===== src/rtl/start_detector.sv =====
// Serial start-pattern detector with a downstream handshake: it hunts for PATTERN,
// pulses w_seq, then waits up to TMO cycles for busy before flagging a timeout.
module start_detector #(
  parameter int unsigned     PLEN    = 4,
  parameter logic [PLEN-1:0] PATTERN = 4'b1101,
  parameter int unsigned     TMO     = 4
) (
  input  logic       clk,
  input  logic       rst,
  input  logic       ser_in,
  input  logic       busy,
  output logic       w_seq,
  output logic       hunting,
  output logic       timeout_err,
  output logic [7:0] det_count
);

  typedef enum logic [1:0] {
    HUNT  = 2'd0,
    HIT   = 2'd1,
    WAIT  = 2'd2,
    BLOCK = 2'd3
  } state_t;

  localparam logic [3:0] FILL_MAX = 4'(PLEN);
  localparam logic [3:0] FILL_ARM = 4'(PLEN - 1);
  localparam logic [3:0] TMR_LAST = 4'(TMO - 1);

  state_t          state;
  logic [PLEN-1:0] sr;
  logic [3:0]      fill;
  logic [3:0]      timer;
  logic [PLEN-1:0] shifted;
  logic            match;

  assign shifted = {sr[PLEN-2:0], ser_in};
  // The current bit completes the window only once PLEN-1 earlier bits were collected.
  assign match   = (fill >= FILL_ARM) && (shifted == PATTERN);

  assign w_seq   = (state == HIT);
  assign hunting = (state == HUNT);

  always_ff @(posedge clk or posedge rst) begin
    if (rst) begin
      state       <= HUNT;
      sr          <= '0;
      fill        <= '0;
      timer       <= '0;
      det_count   <= '0;
      timeout_err <= 1'b0;
    end else begin
      // NOTE: non-blocking assignments keep every register update based on pre-edge values.
      case (state)
        HUNT: begin
          if (!busy) begin
            sr <= shifted;
            if (fill != FILL_MAX) fill <= fill + 4'd1;
            if (match) begin
              state <= HIT;
              if (det_count != 8'hFF) det_count <= det_count + 8'd1;
            end
          end
        end
        HIT: begin
          state <= WAIT;
          timer <= '0;
        end
        WAIT: begin
          if (busy) begin
            state <= BLOCK;
          end else if (timer == TMR_LAST) begin
            state       <= HUNT;
            timeout_err <= 1'b1;
            sr          <= '0;
            fill        <= '0;
          end else begin
            timer <= timer + 4'd1;
          end
        end
        BLOCK: begin
          if (!busy) begin
            state <= HUNT;
            sr    <= '0;
            fill  <= '0;
          end
        end
        default: begin
          state <= HUNT;
          sr    <= '0;
          fill  <= '0;
        end
      endcase
    end
  end

endmodule


===== config.mk =====
export PLATFORM = asap7
export DESIGN_NAME = start_detector
export DESIGN_NICKNAME = d
export VERILOG_FILES = /design/src/rtl/start_detector.sv
export SDC_FILE = /design/constraint.sdc
export NUM_CORES = 1
export LEC_CHECK = 0
export BUFFER_PORTS_ARGS = -buffer_cell BUFx2_ASAP7_75t_R
export CAP_MARGIN = 40
export CORE_MARGIN = 1.2
export CORE_UTILIZATION = 52
export CORNER = BC
export CTS_CLUSTER_DIAMETER = 50
export CTS_CLUSTER_SIZE = 40
export DETAILED_ROUTE_END_ITERATION = 16
export PLACE_DENSITY = 0.84
export SYNTH_ARGS = -nofsm -noshare
export SYNTH_HDL_FRONTEND = slang
export SYNTH_SLANG_ARGS = --single-unit

===== constraint.sdc =====
# times in ps, capacitances in fF
create_clock -name clk -period 196 [get_ports clk]
set_input_delay 39.2 -clock clk [delete_from_list [all_inputs] [get_ports clk]]
set_output_delay 39.2 -clock clk [all_outputs]
set_load 3 [all_outputs]

After elaboration in Yosys (flattened, before gate mapping):

Index checks and enable logic that the tools add are counted.

* memory bits (read-only): 0
* output and inout port bits: 11
* memories: 0
* input port bits: 4
* flip-flop bits (word level): 22
* word-level logic and storage cells: 53
* memory bits (writable): 0
* latch bits: 0

* shift operators: 0
* bitwise gates (word level): 1
* reduce and logical (&&, ||, !) cells: 10
* add/sub/neg operators: 3
* eq/ne operators: 15
* mux-type cells: 17
* order comparisons: 1
* multipliers: 0
* div/mod/pow operators: 0

Operators by type and width (number)
* $mux 4: 7
* $pmux 4 s3: 1
* $mux 2: 5
* $ne 2x2->1 const B: 5
* $pmux 3 s3: 1
* $add 4x1->4 const B: 2
* $add 8x1->8 const B: 1
* $ne 8x8->1 const B: 1
* $pmux 2 s4: 1
* $pmux 4 s2: 1
* $reduce_and 4->1: 2
* $reduce_and 3->1: 2
* $reduce_and 6->1: 1
* $reduce_and 5->1: 1
* $eq 2x2->1 const B: 2
* $eq 4x2->1 const B: 1
* $eq 4x4->1 const B: 1
* $ge 4x2->1 const B: 1
* $ne 2x1->1 const B: 2
* $ne 4x3->1 const B: 1
* $mux 3: 1
* $ne 3x3->1 const B: 1
* $reduce_bool 3->1: 1
* $eq 2x1->1 const B: 1
* 4 further kinds: 4

Depth between registers and ports, before layout:

Gate-level depths: netlist of run 1.

* word-level depth: 5
* mapped depth: 6
* gate-level depth less buffers: 5

Worst setup path after synthesis of run 1:

No wires, ideal clock.

* kind: register -> register
* start: reg fill[0]
* end: reg det_count[2]
* slack: 2.9 ps
* buffers on the path: 1
* arrival: 177.7 ps
* cell stages (with the launch flop): 6
* cell sequence: DFFASRHQNx1 > OA211x2 > OR5x1 > BUFx6f > OR5x1 > XNOR2x1

* cells in the longest elaborated chain, start to end: 3

Ends and longest elaborated chain
* start, declared: RTL line 31 `logic [3:0] fill;`
* start signal, assigned: RTL line 57 `if (fill != FILL_MAX) fill <= fill + 4'd1;`
* $ge 4x2->1: RTL line 38 `assign match = (fill >= FILL_ARM) && (shifted == PATTERN);`
* $logic_and 1x1->1: RTL line 38
* $reduce_and 4->1 (no line)
* end signal, assigned: RTL line 60 `if (det_count != 8'hFF) det_count <= det_count + 8'd1;`
* end, declared: RTL line 15 `output logic [7:0] det_count`

No other way between the ends.
A chain may end at the register's enable or synchronous reset.

Worst setup path in the final report of run 1:

* start: reg fill[3]
* end: reg det_count[3]

The elaborated chain is that of the path after synthesis.

==> results of run 1 <==
==> layout by cell type, fill, tap and decap left out, drive strengths merged, types with 4 or more instances in the layout <==
| cell | instances |
|---|---|
| BUF | 29 |
| OR2 | 4 |
| OR3 | 7 |
| NAND2 | 5 |
| INV | 26 |
| TIEHI | 22 |
| OAI22 | 5 |
| AO21 | 8 |
| OR4 | 4 |
| DFFASRHQN | 22 |
| NOR2 | 4 |
| AOI21 | 4 |
| OR5 | 6 |
==> power by group through the flow <==
stage / Clock (mW) / Sequential (mW) / Combinational [mW]
floorplan: 0 / 0.239 / 0.198
global placement: 0 / 0.239 / 0.252
detailed placement: 0 / 0.240 / 0.257
CTS: 0.0791 / 0.232 / 0.268
global route: 0.0844 / 0.236 / 0.282
finish: 0.0794 / 0.232 / 0.268
==> layout make-up <==
| type | count | area, um^2 |
|---|---|---|
| Fill cell | 158 | 10.9 |
| Sequential cell | 22 | 8.34 |
| Multi-Input combinational cell | 69 | 7.86 |
| Timing Repair Buffer | 26 | 2.07 |
| Tap cell | 42 | 1.22 |
| Inverter | 25 | 1.09 |
| Tie cell | 22 | 0.962 |
| Clock buffer | 3 | 0.219 |
| Clock inverter | 1 | 0.0729 |
==> sequential cells by signal, indices dropped and copies added (netlist names) <==
| name | flops |
|---|---|
| det_count | 8 |
| fill | 4 |
| sr | 3 |
| state | 2 |
| timeout_err | 1 |
| timer | 4 |
==> path summary, 6_finish.rpt <==
check	start	endpoint	depth (start not counted)
max in group asynchronous	rst	fill[0]	2
worst max-delay path	fill[3]	det_count[3]	4
min in group asynchronous	rst	det_count[2]	2
worst min-delay path	ser_in	sr[0]	3
worst min register to register	timeout_err	timeout_err	1
worst max register to register	fill[3]	det_count[3]	4
==> cells by family after synthesis <==
logic type,count (synthesis),share of synthesized area
compound gates,28,0.195
flops,22,0.472
other cells,1,0.00247
xor+xnor,3,0.0289
buf+inv,29,0.0824
simple gates,38,0.220
==> per-layer routing <==
metal | global-route usage | vias up | wire length [um]
M7 | 0 | - | 0
M5 | 0.0183 | 0 | 10
M4 | 0.0134 | 15 | 26
M3 | 0.127 | 85 | 159
M6 | 0 | 0 | 0
M1 | - | 486 | -
M2 | 0.124 | 704 | 100
==> critical path: stages, from the launching register on <==
cell         delay [ps]
DFFASRHQNx1          46
OA211x2              30
OR5x2                53
OR5x1                38
AOI22x1              12
==> what timing repair did <==
item	CTS	global route
endpoints found under the hold margin	0	0
setup buffers	2	0
setup endpoints to repair	1	4
gates cloned	0	0
resized for setup	0	1
==> run_results.csv, run 1 <==
group,metric,value,unit
setup_path,cp-start-kind,"flop",
placement,portBuffers,14,
power,p_int,0.338,mW
setup_path,criticalPathCategory,"reg -> reg",
placement,placedInstanceArea,21.4,um^2
power,p_leak,10.7,nW
synthesis,synth_area,17.7,um^2
setup_path,worst_ep_required_time,222,ps
timing,final_max_slew_viol_count,0,
drt,drc_errors,0,
cts,clock_path_buffers,2,
floorplan,placement_rows,21,
global_routing,wire_length_of_the_first_global_routing_pass,523,um
power,p_sw_frac,0.416,
synthesis,synth_area_leader_cell,"DFFASRHQNx1",
cts,clock_tree_from_tritoncts,"built",
drt,finalWirelength,296,um
drt,route.vias.total,1290,
placement,detailedPlace.worstSlack,4.36,ps
finish,nets,173,
power,ir_worst_vdd,16.8,mV
floorplan,initial_utilization,0.540,
timing,setup_ws,5.64,ps
floorplan,die_x,8.23,um
cts,htree_levels,1,
cts,cts.hold.buffers_added,0,
finish,finish.cell_count_without_fillers,210,
drt,ant_nets,0,
hold_path,hold_path.class,"in -> reg",
placement,detailedPlacementHpwl,233,um
power,finalPower,0.579,mW
cts,clock_latency_late_sink,36,ps
finish,flow.area_growth_from_synthesis,23.5,%
placement,dpl.cell_count,204,
timing,setup_tns,0,ps
setup_path,worstSetupEndpointType,"flop",
global_routing,via_count_of_the_first_global_routing_pass,1247,
timing,report.final.hold_viol_count,0,
finish,final_core_utilization,0.667,
drt,drt_first_iter_violations,43,
drt,drt-wirelength-per-cell,1.41,um
synthesis,synthesis.yosys.warnings,1,
synthesis,synth.top_cells.by_area,"DFFASRHQNx1 (47%), INVx1 (6.2%), OAI22x1 (4.1%), AO21x1 (4.0%), OR5x1 (4.0%)",
power,power_switching,0.241,mW
synthesis,synth_sequential_area_ratio,0.472,
synthesis,post-synth-top-area-fraction,0.472,
setup_path,ff2ff_setup_slack,6,ps
cts,cts_bufs_inserted,3,
timing,final.min_clock_period,190,ps
finish,ratio_of_cells_with_drive_above_1_in_the_final_layout,0.268,
setup_path,timing.critical_path.arrival,216,ps
cts,cts.sink_count,22,
synthesis,synthDistinctLibCells,30,
synthesis,syn-mean-instance-area,0.146,um^2
power,pwr_density_cell,26500,nW/um^2
timing,fmaxAchievable,5.25,GHz
power,sequentialPowerShare,0.400,
status,status,"finished clean",
flow_run,timing.max_cap.violations,0,
placement,finalWeightedCongestion,0.492,
synthesis,synth.top_cells.by_count,"INVx1 (25), DFFASRHQNx1 (22), AO21x1 (8)",
timing,layout_worst_path_cycle_share,0.971,
timing,tightest_slew,134,ps
floorplan,die_area,67.7,um^2
floorplan,io_pins,15,
drt,viasPerCell,6.14,
synthesis,yosysMostFrequentCell,"INVx1",
timing,fin_worst_skew,3.77,ps
global_routing,grtUsageTotal,0.0581,
timing,hold_slack,12.6,ps
synthesis,async_reset_ff_frac,1.00,
finish,antenna-diode-count,0,
synthesis,synth.ff_latch_count,22,
global_routing,grt_start_max_net_pins,23,
cts,path_clk_slew,30,ps
synthesis,syn-instance-count,121,
power,clock_power_share,0.137,
timing,finalSetupViolCount,0,
cts,clock-root-buffer,"BUFx2",
setup_path,crit_path_max_fanout,9,
drt,dr.pass1.iters,3,
global_routing,overflow,0,
power,power_frac_comb,0.462,
synthesis,postSynth.topFlopCell,"DFFASRHQNx1",
floorplan,core_area,32.8,um^2
floorplan,vertical_extent_of_the_die,8.23,um
timing,max_slew_headroom_at_the_worst_pin,0.582,
finish,final_area,21.8,um^2
timing,setup_repair_after_global_routing_missed_its_margin,"no",
Power figures use the tool's default switching activity.
==> run 2, diff against run 1 <==
Settings changed: REMOVE_ABC_BUFFERS set to 1.
==> run_results.csv, run 2 (synthesized netlist as in run 1, its figures left out) <==
group,metric,value,unit
drt,drt-wirelength-per-cell,1.47,um
finish,nets,174,
global_routing,overflow,0,
timing,fmaxAchievable,5.42,GHz
placement,finalWeightedCongestion,0.504,
timing,layout_worst_path_cycle_share,0.942,
floorplan,io_pins,15,
placement,detailedPlacementHpwl,236,um
drt,finalWirelength,310,um
finish,final.fill_count,173,
finish,register_with_the_most_flip_flops,"det_count",
setup_path,path_buf_inv,0,
setup_path,critPathTopFamily,"simple AND/OR/NAND/NOR gates",
floorplan,die_area,67.7,um^2
timing,hold_slack,12.2,ps
timing,tightest_slew,134,ps
finish,ratio_of_cells_with_drive_above_1_in_the_final_layout,0.272,
timing,final_max_slew_viol_count,0,
floorplan,placement_rows,21,
finish,finish.cell_count_without_fillers,211,
power,power_frac_comb,0.449,
timing,final.min_clock_period,185,ps
placement,portBuffers,14,
power,sequentialPowerShare,0.388,
cts,path_clk_slew,29,ps
setup_path,cpPeakStageDelay,46,ps
power,p_int,0.358,mW
drt,route.vias.total,1289,
finish,commonest_cells_after_routing_fill_and_taps_aside,"INVx1 (25), DFFASRHQNx1 (22), TIEHIx1 (22), BUFx2 (17), BUFx3 (13)",
timing,finalSetupViolCount,0,
drt,drt_first_iter_violations,38,
setup_path,cp-start-kind,"flop",
drt,dr.pass1.iters,2,
floorplan,die_x,8.23,um
setup_path,criticalPathCategory,"reg -> reg",
finish,layout.area.seq,8.34,um^2
setup_path,worst_ep_required_time,220,ps
floorplan,core_area,32.8,um^2
power,power_switching,0.240,mW
cts,clock_path_buffers,2,
placement,dpl.cell_count,205,
timing,setup_repair_after_global_routing_missed_its_margin,"no",
cts,cts.hold.buffers_added,0,
drt,viasPerCell,6.11,
hold_path,hold_path.class,"in -> reg",
timing,report.final.hold_viol_count,0,
finish,footprint_of_the_multi_input_gates,7.86,um^2
cts,htree_levels,1,
finish,flow.area_growth_from_synthesis,24.6,%
floorplan,initial_utilization,0.540,
drt,drc_errors,0,
power,finalPower,0.598,mW
setup_path,slowest_stage_cell_crit_path,"OR5x2",
cts,clock_tree_from_tritoncts,"built",
setup_path,timing.critical_path.arrival,208,ps
finish,layout_commonest_cell,"INVx1",
power,clock_power_share,0.163,
timing,max_slew_headroom_at_the_worst_pin,0.580,
flow_run,timing.max_cap.violations,0,
power,pwr_density_cell,27200,nW/um^2
power,p_sw_frac,0.401,
global_routing,via_count_of_the_first_global_routing_pass,1206,
finish,biggest_regs,"det_count: 8 flops, fill: 4 flops, timer: 4 flops",
setup_path,crit_path_max_fanout,9,
drt,ant_nets,0,
cts,clock-root-buffer,"BUFx2",
power,p_leak,10.9,nW
floorplan,vertical_extent_of_the_die,8.23,um
cts,clock_latency_late_sink,37,ps
setup_path,worstSetupEndpointType,"flop",
cts,cts.sink_count,22,
cts,cts_bufs_inserted,3,
finish,largest_reg_flops,8,
finish,antenna-diode-count,0,
setup_path,crit_chain,"OA211x2, OR5x2, OR5x1, AOI22x1",
global_routing,wire_length_of_the_first_global_routing_pass,532,um
global_routing,grtUsageTotal,0.0609,
timing,fin_worst_skew,3.62,ps
power,ir_worst_vdd,15.2,mV
status,status,"finished clean",
global_routing,grt_start_max_net_pins,23,
## run 2: worst paths after layout
| check | startpoint | end | slack, ps | depth (start not counted) |
|---|---|---|---|---|
| setup reg to reg | fill[3] | det_count[3] | 11 | 4 |
| hold / removal | ser_in | sr[0] | 12 | 3 |
| setup / recovery | fill[3] | det_count[3] | 11 | 4 |
| hold reg to reg | timeout_err | timeout_err | 37 | 1 |
| min in group asynchronous | rst | det_count[3] | 31 | 2 |
| max in group asynchronous | rst | state[1] | 141 | 2 |
## run 2: final cells by class
class	instances	area share
clock buffers	4	0.0179
inverters	25	0.0496
multi-input cells	69	0.357
flip-flops and latches	22	0.379
well taps	42	0.0556
tie cells	22	0.0437
repair buffers	27	0.0979
## run 2: worst register-to-register path: cells and delay by family, from the launching register on
kind / cells / stage delay (ps)
AND/OR/NAND/NOR: 2 / 85
flip-flops: 1 / 46
AO/OA/AOI/OAI: 2 / 42
## run 2: power groups by stage
stage | clock (mW) | combinational (mW) | sequential, mW
2_1_floorplan | 0 | 0.176 | 0.249
3_5_place_dp | 0 | 0.257 | 0.240
5_1_grt | 0.103 | 0.280 | 0.236
6_report | 0.0973 | 0.269 | 0.232
4_1_cts | 0.0973 | 0.268 | 0.232
3_3_place_gp | 0 | 0.252 | 0.239
## run 2: routing by layer
metal / part of all wire / global-route usage / wire length (um)
M7: 0 / 0 / 0
M6: 0 / 0 / 0
M5: 0.052 / 0.0361 / 16
M4: 0.058 / 0.0122 / 18
M3: 0.54 / 0.123 / 168
M2: 0.34 / 0.128 / 106
## run 2: repair_timing
| action | in CTS | in global routing |
|---|---|---|
| pin swaps | 0 | 1 |
| gates resized for setup | 1 | 0 |
| setup buffers | 2 | 0 |
| endpoints found under the setup margin | 5 | 3 |
## run 2: metrics by stage
step	setup TNS (ps)	setup WS (ps)	cell area, um^2	utilization
4_1_cts	0	3.88	22.0	0.672
5_1_grt	0	5.54	22.0	0.672
6_report	0	11.3	22.0	0.672
3_5_place_dp	0	3.18	21.4	0.655
3_3_place_gp	0	6.51	21.4	0.655
2_1_floorplan	-11.8	-3.90	18.2	-
==> run 3, diff against run 2 <==
Settings changed: CORE_ASPECT_RATIO set to 0.9.
==> run_results.csv, run 3 (synthesized netlist as in run 1, its figures left out) <==
group,metric,value,unit
status,status,"finished clean",
setup_path,crit-reg2reg-launch,"fill[3]",
setup_path,crit_path_max_fanout,9,
drt,ant_nets,0,
timing,final_max_slew_viol_count,0,
timing,finalSetupViolCount,0,
global_routing,wire_length_of_the_first_global_routing_pass,526,um
drt,viasPerCell,6.29,
placement,detailedPlace.worstSlack,10.4,ps
drt,m4_length,24,um
cts,htree_levels,1,
timing,max_slew_headroom_at_the_worst_pin,0.576,
flow_run,timing.max_cap.violations,0,
cts,clock_tree_from_tritoncts,"built",
timing,setup_ws,3.69,ps
global_routing,overflow,0,
finish,biggest_regs,"det_count: 8 flops, fill: 4 flops, timer: 4 flops",
setup_path,crit_chain,"OA211x2, OR5x1, BUFx6f, OR5x1, XNOR2x1",
setup_path,timing.critical_path.arrival,214,ps
placement,detailedPlacementHpwl,237,um
cts,path_clk_slew,27,ps
timing,report.final.hold_viol_count,0,
hold_path,hold_path.class,"in -> reg",
cts,clock_path_buffers,2,
drt,dr.pass1.iters,2,
setup_path,setup.worst_path.start,"fill[3]",
finish,register_with_the_most_flip_flops,"det_count",
placement,placedInstanceArea,21.5,um^2
setup_path,ff2ff_setup_slack,4,ps
setup_path,worstSetupEndpointType,"flop",
timing,fin_worst_skew,3.19,ps
drt,dr_wl_m3,165,um
floorplan,vertical_extent_of_the_die,7.93,um
cts,clock_latency_late_sink,35,ps
floorplan,die_x,8.55,um
global_routing,via_count_of_the_first_global_routing_pass,1229,
finish,nets,176,
hold_path,timing.hold.worst.start,"ser_in",
drt,drt-m2-wl,110,um
drt,top_layer_used,"M5",
finish,finish.cell_count_without_fillers,208,
placement,finalWeightedCongestion,0.491,
finish,commonest_cells_after_routing_fill_and_taps_aside,"INVx1 (25), DFFASRHQNx1 (22), TIEHIx1 (22), BUFx2 (17), BUFx3 (14)",
timing,fmaxAchievable,5.20,GHz
finish,final_area,22.0,um^2
finish,largest_reg_flops,8,
power,pwr_density_cell,26200,nW/um^2
finish,layout_commonest_cell,"INVx1",
timing,tightest_slew,136,ps
placement,dpl.cell_count,202,
setup_path,cpPeakStageDelay,45,ps
floorplan,core_area,31.3,um^2
cts,cts_bufs_inserted,3,
power,p_leak,11.1,nW
floorplan,initial_utilization,0.565,
timing,final.min_clock_period,192,ps
setup_path,path_buf_inv,1,
floorplan,io_pins,15,
power,ir_worst_vdd,7.72,mV
setup_path,critPathTopFamily,"simple AND/OR/NAND/NOR gates",
placement,portBuffers,14,
drt,route.vias.total,1309,
finish,flow.area_growth_from_synthesis,24.2,%
floorplan,die_area,67.8,um^2
global_routing,grtUsageTotal,0.0612,
finish,ratio_of_cells_with_drive_above_1_in_the_final_layout,0.271,
setup_path,worst_ep_required_time,218,ps
drt,drc_errors,0,
finish,antenna-diode-count,0,
cts,cts.sink_count,22,
setup_path,cp-start-kind,"flop",
drt,finalWirelength,313,um
drt,drt_first_iter_violations,47,
global_routing,grt_start_max_net_pins,23,
setup_path,criticalPathCategory,"reg -> reg",
cts,clock-root-buffer,"BUFx2",
timing,layout_worst_path_cycle_share,0.981,
drt,drt-wirelength-per-cell,1.50,um
floorplan,placement_rows,19,
finish,final_core_utilization,0.701,
finish,final.fill_count,170,
setup_path,cp_common_cell,"OR5x1",
setup_path,slowest_stage_cell_crit_path,"DFFASRHQNx1",
[run 3: final cells by class]
class / instances / area [um^2] / area share
Multi-Input combinational cell: 69 / 7.84 / 0.357
Sequential cell: 22 / 8.34 / 0.380
Inverter: 25 / 1.09 / 0.0498
Clock buffer: 3 / 0.219 / 0.00996
Timing Repair Buffer: 29 / 2.39 / 0.109
Tie cell: 22 / 0.962 / 0.0438
Tap cell: 38 / 1.11 / 0.0505
[run 3: what timing repair did]
action	4_1_cts	5_1_grt
setup endpoints to repair	0	1
hold buffers	0	0
setup buffers	0	3
gates resized for setup	0	0
[run 3: stage by stage]
stage          total power [mW]  TNS (ps)  hold WS (ps)
3_3_place_gp              0.490         0          37.0
4_1_cts                   0.564         0          14.5
3_5_place_dp              0.497         0          38.2
6_report                  0.576         0          14.2
2_1_floorplan             0.425     -11.8          35.9
5_1_grt                   0.597    -0.992          14.1
[run 3: final timing paths]
path,endpoint,cells past startpoint
worst max-delay path,det_count[2],5
worst min-delay path,sr[0],3
worst max register to register,det_count[2],5
worst min register to register,timeout_err,1
max in group asynchronous,det_count[7],2
min in group asynchronous,sr[1],2
[run 3: where the power goes]
part	switching, mW	total [mW]	internal [mW]
Clock	0.0503	0.0714	0.0211
Sequential	0.0433	0.234	0.191
Combinational	0.144	0.270	0.126
Total	0.238	0.576	0.338
[run 3: routing by layer]
metal	vias to the layer above	GRT usage
M2	729	0.130
M5	0	0.0239
M4	16	0.0140
M6	0	0
M3	74	0.131
M1	490	-
M7	-	0
[run 3: worst reg2reg max path, delay by kind of cell, from the launching register on]
kind | cells | stage delay (ps)
AOI/OAI and AO/OA | 1 | 31
DFF | 1 | 45
buffers and inverters | 1 | 18
xor gates and xnor gates | 1 | 10
and+or+nand+nor | 2 | 75
